--- src/rtl/pipe_stage_reg.sv ---
// Two-entry (main + skid) valid/ready pipeline register with registered in_ready and flush.
// Optional stall counter is compiled in when PIPE_STAGE_PERF_EN is defined.
module pipe_stage_reg #(
  parameter int DATA_W = 16,
  parameter int NWORDS = 5,
  parameter int FLAG_W = 2
) (
  input  logic                     clk,
  input  logic                     rst,
  input  logic                     in_valid,
  output logic                     in_ready,
  input  logic [NWORDS*DATA_W-1:0] in_data,
  input  logic [FLAG_W-1:0]        in_flags,
  input  logic                     in_wr_en,
  output logic                     out_valid,
  input  logic                     out_ready,
  output logic [NWORDS*DATA_W-1:0] out_data,
  output logic [FLAG_W-1:0]        out_flags,
  output logic                     out_wr_en,
  input  logic                     flush,
  output logic [1:0]               occupancy
`ifdef PIPE_STAGE_PERF_EN
  ,
  output logic [15:0]              stall_cnt
`endif
);

  localparam int PW = NWORDS * DATA_W;

  logic          main_valid_q, main_valid_d;
  logic          skid_valid_q, skid_valid_d;
  logic [PW-1:0] main_data_q, main_data_d;
  logic [PW-1:0] skid_data_q, skid_data_d;
  logic [FLAG_W-1:0] main_flags_q, main_flags_d;
  logic [FLAG_W-1:0] skid_flags_q, skid_flags_d;
  logic          main_wr_q, main_wr_d;
  logic          skid_wr_q, skid_wr_d;
  logic          push, pop;

  // in_ready comes straight from the skid-valid flop, so it never sees out_ready.
  assign in_ready = ~skid_valid_q;
  assign push     = in_valid & ~skid_valid_q;
  assign pop      = main_valid_q & out_ready;

  always_comb begin
    main_valid_d = main_valid_q;
    skid_valid_d = skid_valid_q;
    main_data_d  = main_data_q;
    main_flags_d = main_flags_q;
    main_wr_d    = main_wr_q;
    skid_data_d  = skid_data_q;
    skid_flags_d = skid_flags_q;
    skid_wr_d    = skid_wr_q;
    if (flush) begin
      main_valid_d = 1'b0;
      skid_valid_d = 1'b0;
    end else if (skid_valid_q) begin
      if (pop) begin
        main_data_d  = skid_data_q;
        main_flags_d = skid_flags_q;
        main_wr_d    = skid_wr_q;
        skid_valid_d = 1'b0;
      end
    end else if (main_valid_q) begin
      if (push && pop) begin
        main_data_d  = in_data;
        main_flags_d = in_flags;
        main_wr_d    = in_wr_en;
      end else if (push) begin
        skid_data_d  = in_data;
        skid_flags_d = in_flags;
        skid_wr_d    = in_wr_en;
        skid_valid_d = 1'b1;
      end else if (pop) begin
        main_valid_d = 1'b0;
      end
    end else if (push) begin
      main_data_d  = in_data;
      main_flags_d = in_flags;
      main_wr_d    = in_wr_en;
      main_valid_d = 1'b1;
    end
  end

  always_ff @(posedge clk or negedge rst) begin
    if (!rst) begin
      main_valid_q <= 1'b0;
      skid_valid_q <= 1'b0;
      main_data_q  <= '0;
      main_flags_q <= '0;
      main_wr_q    <= 1'b0;
      skid_data_q  <= '0;
      skid_flags_q <= '0;
      skid_wr_q    <= 1'b0;
    end else begin
      main_valid_q <= main_valid_d;
      skid_valid_q <= skid_valid_d;
      main_data_q  <= main_data_d;
      main_flags_q <= main_flags_d;
      main_wr_q    <= main_wr_d;
      skid_data_q  <= skid_data_d;
      skid_flags_q <= skid_flags_d;
      skid_wr_q    <= skid_wr_d;
    end
  end

  assign out_valid = main_valid_q;
  assign out_data  = main_data_q;
  assign out_flags = main_flags_q;
  assign out_wr_en = main_wr_q & main_valid_q;
  assign occupancy = {1'b0, main_valid_q} + {1'b0, skid_valid_q};

`ifdef PIPE_STAGE_PERF_EN
  logic [15:0] stall_q, stall_d;

  always_comb begin
    stall_d = stall_q;
    if (flush) begin
      stall_d = '0;
    end else if (main_valid_q && !out_ready && stall_q != 16'hFFFF) begin
      stall_d = stall_q + 16'd1;
    end
  end

  always_ff @(posedge clk or negedge rst) begin
    if (!rst) begin
      stall_q <= '0;
    end else begin
      stall_q <= stall_d;
    end
  end

  assign stall_cnt = stall_q;
`endif

endmodule

--- config.mk ---
export PLATFORM = ihp-sg13g2
export DESIGN_NAME = pipe_stage_reg
export DESIGN_NICKNAME = d
export VERILOG_FILES = /design/src/rtl/pipe_stage_reg.sv
export SDC_FILE = /design/constraint.sdc
export NUM_CORES = 1
export LEC_CHECK = 0
export BUFFER_PORTS_ARGS = -buffer_cell sg13g2_buf_2
export CAP_MARGIN = 20
export CORE_MARGIN = 18
export CORE_UTILIZATION = 50
export CTS_BUF_LIST = sg13g2_buf_4 sg13g2_buf_8
export CTS_CLUSTER_DIAMETER = 120
export DETAILED_ROUTE_END_ITERATION = 7
export PLACE_DENSITY_LB_ADDON = 0.15
export SKIP_CTS_REPAIR_TIMING = 1
export SLEW_MARGIN = 10
export SYNTH_ARGS = -nofsm -noshare
export SYNTH_HDL_FRONTEND = slang
export SYNTH_SLANG_ARGS = --single-unit
export TNS_END_PERCENT = 10
--- constraint.sdc ---
create_clock -name clk -period 0.94 [get_ports clk]
set_input_delay 0.047 -clock clk [delete_from_list [all_inputs] [get_ports clk]]
set_output_delay 0.047 -clock clk [all_outputs]
set_load 0.02 [all_outputs]
* Word level (Yosys, flattened, before mapping) *
Index checks and enable logic that the tools add are counted.

storage, ports and cells
  register bits = 168
  input bits = 88
  output and inout bits = 87
  logic and storage cells = 48

operators by class
  add/sub/neg operators = 1
  equality and inequality tests = 3
  multiplexer cells = 26
  bitwise gates (word level) = 6
  reduce and logical (&&, ||, !) cells = 4

operators with widths
  operator                                               count
  two-way mux 80 bit                                     5
  two-way mux 1 bit                                      16
  two-way mux 2 bit                                      5
  AND reduction 5 bit                                    1
  AND reduction 4 bit                                    1
  AND 1 bit                                              3
  inequality test 3 x 1 -> 1 bit, second input constant  1
  inverter 1 bit                                         3
  nonzero test 3 bit                                     1
  adder 1 x 1 -> 2 bit                                   1
  inequality test 2 x 1 -> 1 bit, second input constant  1
  inequality test 2 bit, second input constant           1
  logical AND 1 bit                                      1

* Depth between registers and ports, before layout *
Gate-level depths: netlist of run 1.

  depth after elaboration = 7
  mapped depth = 7
  depth with buffers taken out = 3

* Least setup slack after synthesis of run 1 *
No wires, ideal clock.

  path type = register -> register
  start point = reg main_valid_q, in the netlist out_valid
  end point = reg main_data_q[0], in the netlist out_data[0]
  data arrival time = 0.912 ns
  data required time = 0.821 ns
  setup slack = -0.090 ns
  cell stages (with the launch flop) = 8
  period minus slack after synthesis = 1.030 ns
  cells stage by stage = dfrbpq_1 -> buf_4 -> mux2_1 -> nand3b_1 -> buf_2 -> buf_8 -> buf_8 -> mux2_1

on the way
  longest elaborated chain between the ends = 4
  elaborated cells on any way between the ends = 8

RTL lines
  what                                      RTL line  source
  start, declared                           30        logic main_valid_q, main_valid_d;
  start signal, assigned                    96        main_valid_q <= main_valid_d;
  AND 1 bit                                 43        assign pop = main_valid_q & out_ready;
  logical AND 1 bit                         65        if (push && pop) begin
  inequality test 3 x 1 -> 1 bit (no line)  n/a
  AND reduction 4 bit (no line)             n/a
  end signal, assigned                      98        main_data_q <= main_data_d;
  end, declared                             32        logic [PW-1:0] main_data_q, main_data_d;

Parallel ways exist; a longest one is shown, timed or not.
A chain may end at the register's enable or synchronous reset.

* Worst setup path after layout of run 1 *
  start point = reg skid_valid_q
  end point = reg skid_data_q[75]

on the way
  longest elaborated chain between the ends = 5

RTL lines
  what                               RTL line  source
  start, declared                    31        logic skid_valid_q, skid_valid_d;
  start signal, assigned             97        skid_valid_q <= skid_valid_d;
  inverter 1 bit (no line) (*)       n/a
  AND 1 bit                          42        assign push = in_valid & ~skid_valid_q;
  logical AND 1 bit                  65
  inverter 1 bit (no line)           n/a
  AND reduction 5 bit (no line) (*)  n/a
  end signal, assigned               101       skid_data_q <= skid_data_d;
  end, declared                      33        logic [PW-1:0] skid_data_q, skid_data_d;

Mark *: on every way between the ends. The rest lies on a longest branch, timed or not.

==> flow_summary.yaml, run 1 <==
worst_setup_path:
  critPathLaunch: "skid_valid_q$_DFF_PN0_"
  end_kind: "flip-flop"
  cp.required_ns: 1.13
  r2r_cells: 6
  crit_fanout: 8
  r2r-start: "skid_valid_q$_DFF_PN0_"
  worstPathArrival_ns: 1.23
  regToRegEndpoint: "skid_data_q[75]$_DFFE_PN0P_"
  rrSetupSlack_ns: -0.1
  cp-start-kind: "flip-flop"
  critPathKind: "reg -> reg"
power_and_ir_drop:
  p_per_area_nw_per_um2: 1180
  ir_drop_mv: 8.42
  p_leak_nw: 690
die:
  rows: 43
  taps: 0
  dieArea_um2: 40000
  die_w_um: 200
  fp.dieH_um: 200
  core_um2: 26500
  ios: 175
  initial_utilization_pct: 50.6
outcome:
  violations: "hold timing, fanout limit, setup timing"
  status: "finished, violations left"
drt:
  vias_per_cell: 5.68
  dr.first_iter.drc_count: 153
  num_vias: 4798
  first_pass_iters: 4
  wl_metal2_um: 14000
  drc_errors: 0
  wirelength_um: 25700
  ant_nets: 0
  wl_per_cell_um: 30.4
  metal3WireLength_um: 11500
  wl_metal4_um: 127
global_route:
  first_global_vias: 5251
  antenna_found_initial: 0
  grt.overflow.total: 0
  grt_max_degree: 17
  grt_pass1_wl_um: 36600
  grt_use_total_pct: 8.01
min_path:
  hold-path-cell-count: 2
  min-delay-start: "in_data[15]"
  hold_class: "in -> reg"
  hold_end: "skid_data_q[15]$_DFFE_PN0P_"
clocking:
  cts-root-buf: "buf_8"
  clk_latency_ns: 0.31
  path_clk_slew_ns: 0.03
  cts_sinks: 168
  cts-buffers-inserted: 49
  htreeDepth: 5
  clockBufferDepth: 3
  cts_tree: "built"
yosys:
  syn-num-nets: 549
  postSynthCellCount: 461
  synth.top_cell.area_share_pct: 61.3
  synth_top_cell_by_area: "dfrbpq_1"
  ys_types: 17
  synth_seq_cells: 168
  synth_area_um2: 13400
  ys_seq_area_share_pct: 61.3
  yosys_warnings: 1
  syn_avg_cell_area_um2: 29.1
  synth_area_leaders: "dfrbpq_1, mux2_1, buf_8"
job:
  max_cap_violations: 0
final_layout:
  final_common_cell: "mux2_1"
  drive_gt1_share_pct: 34.4
  area_delta_synth_final_pct: 38.6
  instances_no_fill: 844
  final_cell_mix: "mux2_1, buf_2, dfrbpq_1"
  antenna_cells: 0
  final_nets: 925
placed_design:
  globalplace.congestion: 0.544
  dp_cells: 693
  port-buffer-count: 174
  dp_hpwl_um: 18700
sta:
  finalMaxSlewViolations: 0
  tightest_slew_ns: 0.231
  fmax_mhz: 964
  post-route-min-period_ns: 1.04
  tns_ns: -11.71
  post-route-worst-setup-slack_ns: -0.0976
  max_slew_margin_pct: 90.8
  holdWs_ns: -0.0375
  fin_crit_sh_pct: 110
  hold_viol: 1
  rsz0062_at_grt: "true"
  setup_viol: 165
  drv_fanout: 1
  fin_skew_ns: 0.0106
## cell type report
class                           count  area, um^2
Clock inverter                      9        49.0
Multi-Input combinational cell    261        4660
Timing Repair Buffer              355        4490
Clock buffer                       49        1160
Sequential cell                   168        8230
Inverter                            2        16.3
Fill cell                        1083        7920
## stage by stage
stage,worst slack [ns],total power [W],cell area [um^2],utilization (%)
5_1_grt,-0.188,0.0228,18600,70.1
6_report,-0.0976,0.0220,18600,70.1
4_1_cts,-0.513,0.0218,16800,63.4
2_1_floorplan,-0.0371,0.0145,13400,-
3_5_place_dp,-0.496,0.0159,15600,58.8
3_3_place_gp,-0.161,0.0158,15600,58.8
## where the power goes
group,switching (W),internal [W]
Clock,0.00209,0.00384
Sequential,0.000636,0.0120
Combinational,0.00137,0.00203
## sequential cells by signal (all words and copies together), names as in the netlist
register and cells:
skid_data_q 80, skid_wr_q 1, out_data 80, out_valid 1, main_wr_q 1, skid_flags_q 2
skid_valid_q 1, out_flags 2
## synth_stat cells
cell type  number
nand3b_1        1
buf_1           8
a21oi_1         1
nand2b_1        2
inv_1           2
buf_8          18
buf_4           2
and2_1          1
nor3_2          1
buf_2           2
mux2_1        250
dfrbpq_1      168
xor2_1          1
nor2_1          1
a21o_1          1
a221oi_1        1
nand2_1         1
## layer usage
metal | vias to the layer above | part of all wire (%) | global-route usage (%)
Metal3 | 18 | 45 | 13.8
Metal2 | 2224 | 55 | 18.8
Metal5 | - | 0 | 0
Metal4 | 0 | 0.49 | 0
Metal1 | 2556 | - | -
## critical path, stage by stage (launching register included)
cell	delay (ns)
dfrbpq_2	0.21
nand2b_1	0.11
nor3_2	0.14
buf_2	0.12
buf_8	0.09
buf_8	0.09
mux2_1	0.16
## logic make-up after synthesis
logic type	share of synthesized area, %
xor+xnor	0.108
simple gates	0.527
buf+inv	4.03
flops	61.3
mux	33.8
compound gates	0.270
## worst max-delay path by stage
stage | end | slack (ns) | depth (start not counted)
after floorplan | out_data[0]$_DFFE_PN0P_ | -0.04 | 7
after global placement | out_data[4]$_DFFE_PN0P_ | -0.16 | 5
after detailed placement | skid_data_q[15]$_DFFE_PN0P_ | -0.50 | 6
after CTS | skid_data_q[15]$_DFFE_PN0P_ | -0.51 | 6
after global routing | occupancy[0] | -0.19 | 4
final | skid_data_q[75]$_DFFE_PN0P_ | -0.1 | 6
Power figures use the tool's default switching activity.
==> run 2, diff against run 1 <==
ABC_AREA = 1   (was unset)
BUFFER_PORTS_ARGS = unset   (was -buffer_cell sg13g2_buf_2)
CORE_UTILIZATION = 57   (was 50)
DONT_BUFFER_PORTS = 1   (was unset)
clock period = 0.9 ns   (was 0.94 ns; I/O delays follow)
==> flow_summary.yaml, run 2 <==
sta:
  post-route-worst-setup-slack_ns: -0.0911
  drv_fanout: 1
  finalMaxSlewViolations: 0
  hold_viol: 172
  holdWs_ns: -0.153
  post-route-min-period_ns: 0.991
  fmax_mhz: 1010
  max_slew_margin_pct: 92.7
  rsz0062_at_grt: "true"
  fin_skew_ns: 0.00834
  tightest_slew_ns: 0.182
  setup_viol: 139
  fin_crit_sh_pct: 110
worst_setup_path:
  crit_fanout: 7
  cp-start-kind: "flip-flop"
  worstPathArrival_ns: 1.16
  critPathKind: "reg -> reg"
  end_kind: "flip-flop"
  rrSetupSlack_ns: -0.09
  cp.required_ns: 1.07
yosys:
  synthTopCellsByCount: "nand2_1, dfrbpq_1, o21ai_1"
  synth.top_cell.area_share_pct: 57.1
  yosys_most_used_dff: "dfrbpq_1"
  ys_seq_area_share_pct: 57.1
  synth_top_cell_by_area: "dfrbpq_1"
  syn-num-nets: 1008
  yosys_warnings: 1
  ys_types: 15
  yosysMostFrequentCell: "nand2_1"
  synth_area_um2: 14400
  synth_seq_cells: 168
  synth_area_leaders: "dfrbpq_1, nand2_1, o21ai_1"
  postSynthCellCount: 920
  syn_avg_cell_area_um2: 15.7
final_layout:
  antenna_cells: 0
  utilization_pct: 75.4
  area_delta_synth_final_pct: 28.5
  multiInputGateArea_um2: 4900
  fillers: 974
  final_cell_mix: "nand2_1, o21ai_1, dfrbpq_1"
  drive_gt1_share_pct: 16.5
  final_common_cell: "nand2_1"
  final_nets: 1206
  register_area_um2: 8230
drt:
  vias_per_cell: 5.93
  num_vias: 6667
  ant_nets: 0
  drc_errors: 0
  first_pass_iters: 4
  wirelength_um: 29500
  wl_per_cell_um: 26.3
  dr.first_iter.drc_count: 453
outcome:
  status: "finished, violations left"
  violations: "hold timing, fanout limit, setup timing"
die:
  core_um2: 24500
  taps: 0
  ios: 175
  rows: 41
  initial_utilization_pct: 58.7
  dieArea_um2: 38000
  fp.dieH_um: 195
  die_w_um: 195
global_route:
  grt.overflow.total: 0
  grt_pass1_wl_um: 43300
  antenna_found_initial: 0
  grt_use_total_pct: 9.52
  first_global_vias: 6512
  grt_max_degree: 169
placed_design:
  globalplace.congestion: 0.557
  dp_hpwl_um: 20500
  pre_cts_slack_ns: -0.323
  port-buffer-count: 0
clocking:
  htreeDepth: 5
  clockBufferDepth: 3
  cts-buffers-inserted: 49
  cts_sinks: 168
  path_clk_slew_ns: 0.03
  cts-root-buf: "buf_8"
  cts_tree: "built"
  clk_latency_ns: 0.30
job:
  max_cap_violations: 0
min_path:
  hold_class: "in -> async"
power_and_ir_drop:
  ir_drop_mv: 19.8
  p_per_area_nw_per_um2: 1170
  p_leak_nw: 558
-- run 2: kinds of logic (layout without fill, tap and decap cells) --
kind of cell / after synthesis / after routing / synth area share, %
AO/OA/AOI/OAI: 168 / 168 / 10.6
flip-flops: 168 / 168 / 57.1
buffers and inverters: 155 / 360 / 9.41
AND/OR/NAND/NOR: 428 / 428 / 22.8
XOR/XNOR: 1 / 1 / 0.101
-- run 2: final timing paths --
check,start,to,cells past startpoint
min in group clk,in_data[2],skid_data_q[2]$_DFFE_PN0P_,2
setup reg to reg,skid_valid_q$_DFF_PN0_,skid_data_q[38]$_DFFE_PN0P_,6
hold / removal,rst,skid_data_q[8]$_DFFE_PN0P_,0
setup / recovery,skid_valid_q$_DFF_PN0_,skid_data_q[38]$_DFFE_PN0P_,6
hold reg to reg,skid_data_q[63]$_DFFE_PN0P_,skid_data_q[63]$_DFFE_PN0P_,2
max in group asynchronous,rst,out_data[51]$_DFFE_PN0P_,0
-- run 2: per-stage QoR --
stage / cell area, um^2 / setup TNS, ns / std cells / power [W]
finish: 18500 / -6.59 / 1125 / 0.0216
global route: 18500 / -15.55 / 1125 / 0.0223
CTS: 16400 / -14.69 / 1038 / 0.0211
detailed placement: 15200 / -13.36 / 980 / 0.0149
global placement: 15200 / -6.63 / 977 / 0.0148
floorplan: 14400 / 0 / 920 / 0.0142
-- run 2: routing by layer --
metal	GRT usage [%]	wire [um]
Metal2	23.6	16300
Metal3	15.4	12500
Metal4	0	669
Metal5	0	0
-- run 2: cell type report --
type / instances / area share [%]
clock buffers: 49 / 6.24
clock inverters: 9 / 0.265
flip-flops and latches: 168 / 44.5
repair buffers: 213 / 19.9
multi-input cells: 597 / 26.5
inverters: 89 / 2.65
-- run 2: power breakdown --
group / internal (W) / total, W / switching [W]
combinational: 0.00108 / 0.00207 / 0.000993
clock: 0.00401 / 0.00627 / 0.00226
sequential: 0.0122 / 0.0132 / 0.00105
-- run 2: worst max-delay path, cell delays in order, from the launching register on --
cell and delay, ns:
dfrbpq_2 0.23, nor3_2 0.13, nand2_2 0.10, buf_8 0.12
buf_16 0.08, buf_2 0.10, o21ai_1 0.10
==> run 3, diff against run 2 <==
CORE_UTILIZATION = 62   (was 57)
MAX_ROUTING_LAYER = Metal4   (was unset)
clock period = 1.15 ns   (was 0.9 ns; I/O delays follow)
==> flow_summary.yaml, run 3 (same netlist as run 2, synthesis figures left out) <==
placed_design:
  dp_cells: 969
  port-buffer-count: 0
  dp_hpwl_um: 19800
  globalplace.congestion: 0.680
  pre_cts_slack_ns: -0.0195
die:
  ios: 175
  initial_utilization_pct: 62.7
  rows: 40
  dieArea_um2: 35500
  core_um2: 23000
  fp.dieH_um: 188
  die_w_um: 188
  taps: 0
worst_setup_path:
  cp_cell_sequence: "buf_2 > buf_8 > buf_1 > buf_1 > o21ai_1 > nand3_1 > nand2_1"
  end_kind: "flip-flop"
  crit_slowest_cell: "dfrbpq_2"
  critPathMaxStageDelay_ns: 0.22
  worstPathArrival_ns: 1.29
  crit_fanout: 8
  cp.required_ns: 1.34
  cp-start-kind: "flip-flop"
  crit_path_frequent_cell: "buf_1"
  critPathKind: "reg -> reg"
final_layout:
  final_cell_mix: "nand2_1, o21ai_1, dfrbpq_1"
  instances_no_fill: 1124
  final_common_cell: "nand2_1"
  final_nets: 1206
  drive_gt1_share_pct: 9.52
  area_delta_synth_final_pct: 20.4
  fillers: 915
  antenna_cells: 0
drt:
  vias_per_cell: 6.07
  ant_nets: 0
  drc_errors: 0
  wirelength_um: 29000
  wl_per_cell_um: 25.8
  first_pass_iters: 5
  dr.first_iter.drc_count: 470
  num_vias: 6823
sta:
  fmax_mhz: 902
  holdWs_ns: -0.0992
  tightest_slew_ns: 0.170
  fin_crit_sh_pct: 96.4
  fin_skew_ns: 0.00745
  post-route-worst-setup-slack_ns: 0.0411
  drv_fanout: 2
  max_slew_margin_pct: 93.2
  finalMaxSlewViolations: 0
  post-route-min-period_ns: 1.11
  hold_viol: 107
  setup_viol: 0
  rsz0062_at_grt: "true"
clocking:
  cts-buffers-inserted: 49
  htreeDepth: 5
  clockBufferDepth: 3
  cts-root-buf: "buf_8"
  cts_sinks: 168
  clk_latency_ns: 0.31
  cts_tree: "built"
  path_clk_slew_ns: 0.03
outcome:
  violations: "hold timing, fanout limit"
  status: "finished, violations left"
global_route:
  grt_max_degree: 169
  grt_use_total_pct: 13.8
  antenna_found_initial: 0
  first_global_vias: 6464
  grt_pass1_wl_um: 41700
  grt.overflow.total: 0
power_and_ir_drop:
  p_per_area_nw_per_um2: 958
  ir_drop_mv: 15.5
  p_leak_nw: 501
  power_w: 0.0166
job:
  max_cap_violations: 0
min_path:
  hold_class: "in -> async"
[run 3: cell count changes in the layout (fill, tap and decap cells not counted), sizes merged]
| cell | delta |
|---|---|
| buf | -9 |
| dlygate4sd3 | +9 |
| inv | -1 |
[run 3: cell type report]
| class | count | area, um^2 | area share (%) |
|---|---|---|---|
| inverter | 89 | 484 | 2.79 |
| sequential | 168 | 8230 | 47.4 |
| clock inverter | 8 | 43.5 | 0.251 |
| multi-input combinational | 597 | 4830 | 27.8 |
| clock buffer | 49 | 1160 | 6.66 |
| timing repair buffer | 213 | 2620 | 15.1 |
[run 3: worst max-delay path: cells and delay by family (launching register included)]
kind | cells | cell delay (ns)
buf+inv | 4 | 0.47
flops | 1 | 0.22
simple gates | 2 | 0.18
compound gates | 1 | 0.13
[run 3: report_power, final]
group	switching (W)	total (W)	internal [W]
sequential	0.000820	0.0104	0.00954
combinational	0.000750	0.00141	0.000661
clock	0.00173	0.00487	0.00314
[run 3: routing by layer]
metal / track usage (%) / wire length [um] / up-vias
Metal2: 25.2 / 15700 / 3167
Metal1: - / - / 3463
Metal4: 0.150 / 1100 / 0
Metal3: 15.4 / 12200 / 193
Metal5: - / 0 / -
[run 3: final timing paths]
| check | startpoint | to | slack (ns) | depth (start not counted) |
|---|---|---|---|---|
| worst max-delay path | skid_valid_q$_DFF_PN0_ | out_data[1]$_DFFE_PN0P_ | 0.04 | 7 |
| worst min-delay path | rst | skid_data_q[75]$_DFFE_PN0P_ | -0.1 | 0 |
| worst max register to register | skid_valid_q$_DFF_PN0_ | out_data[1]$_DFFE_PN0P_ | 0.04 | 7 |
| worst min register to register | skid_data_q[70]$_DFFE_PN0P_ | skid_data_q[70]$_DFFE_PN0P_ | 0.29 | 2 |
| max in group asynchronous | rst | out_data[12]$_DFFE_PN0P_ | 0.73 | 2 |
| min in group clk | flush | out_data[42]$_DFFE_PN0P_ | 0.01 | 4 |
[run 3: stage by stage]
stage | cell area, um^2 | utilization [%] | hold slack (ns) | setup TNS [ns]
5_1_grt | 17400 | 75.5 | 0.00608 | -0.378
4_1_cts | 15700 | 68.4 | -0.188 | -0.126
3_3_place_gp | 14500 | 63.2 | 0.126 | 0
2_1_floorplan | 14400 | - | 0.116 | 0
6_report | 17400 | 75.5 | -0.0992 | 0
3_5_place_dp | 14500 | 63.2 | 0.135 | -0.0201
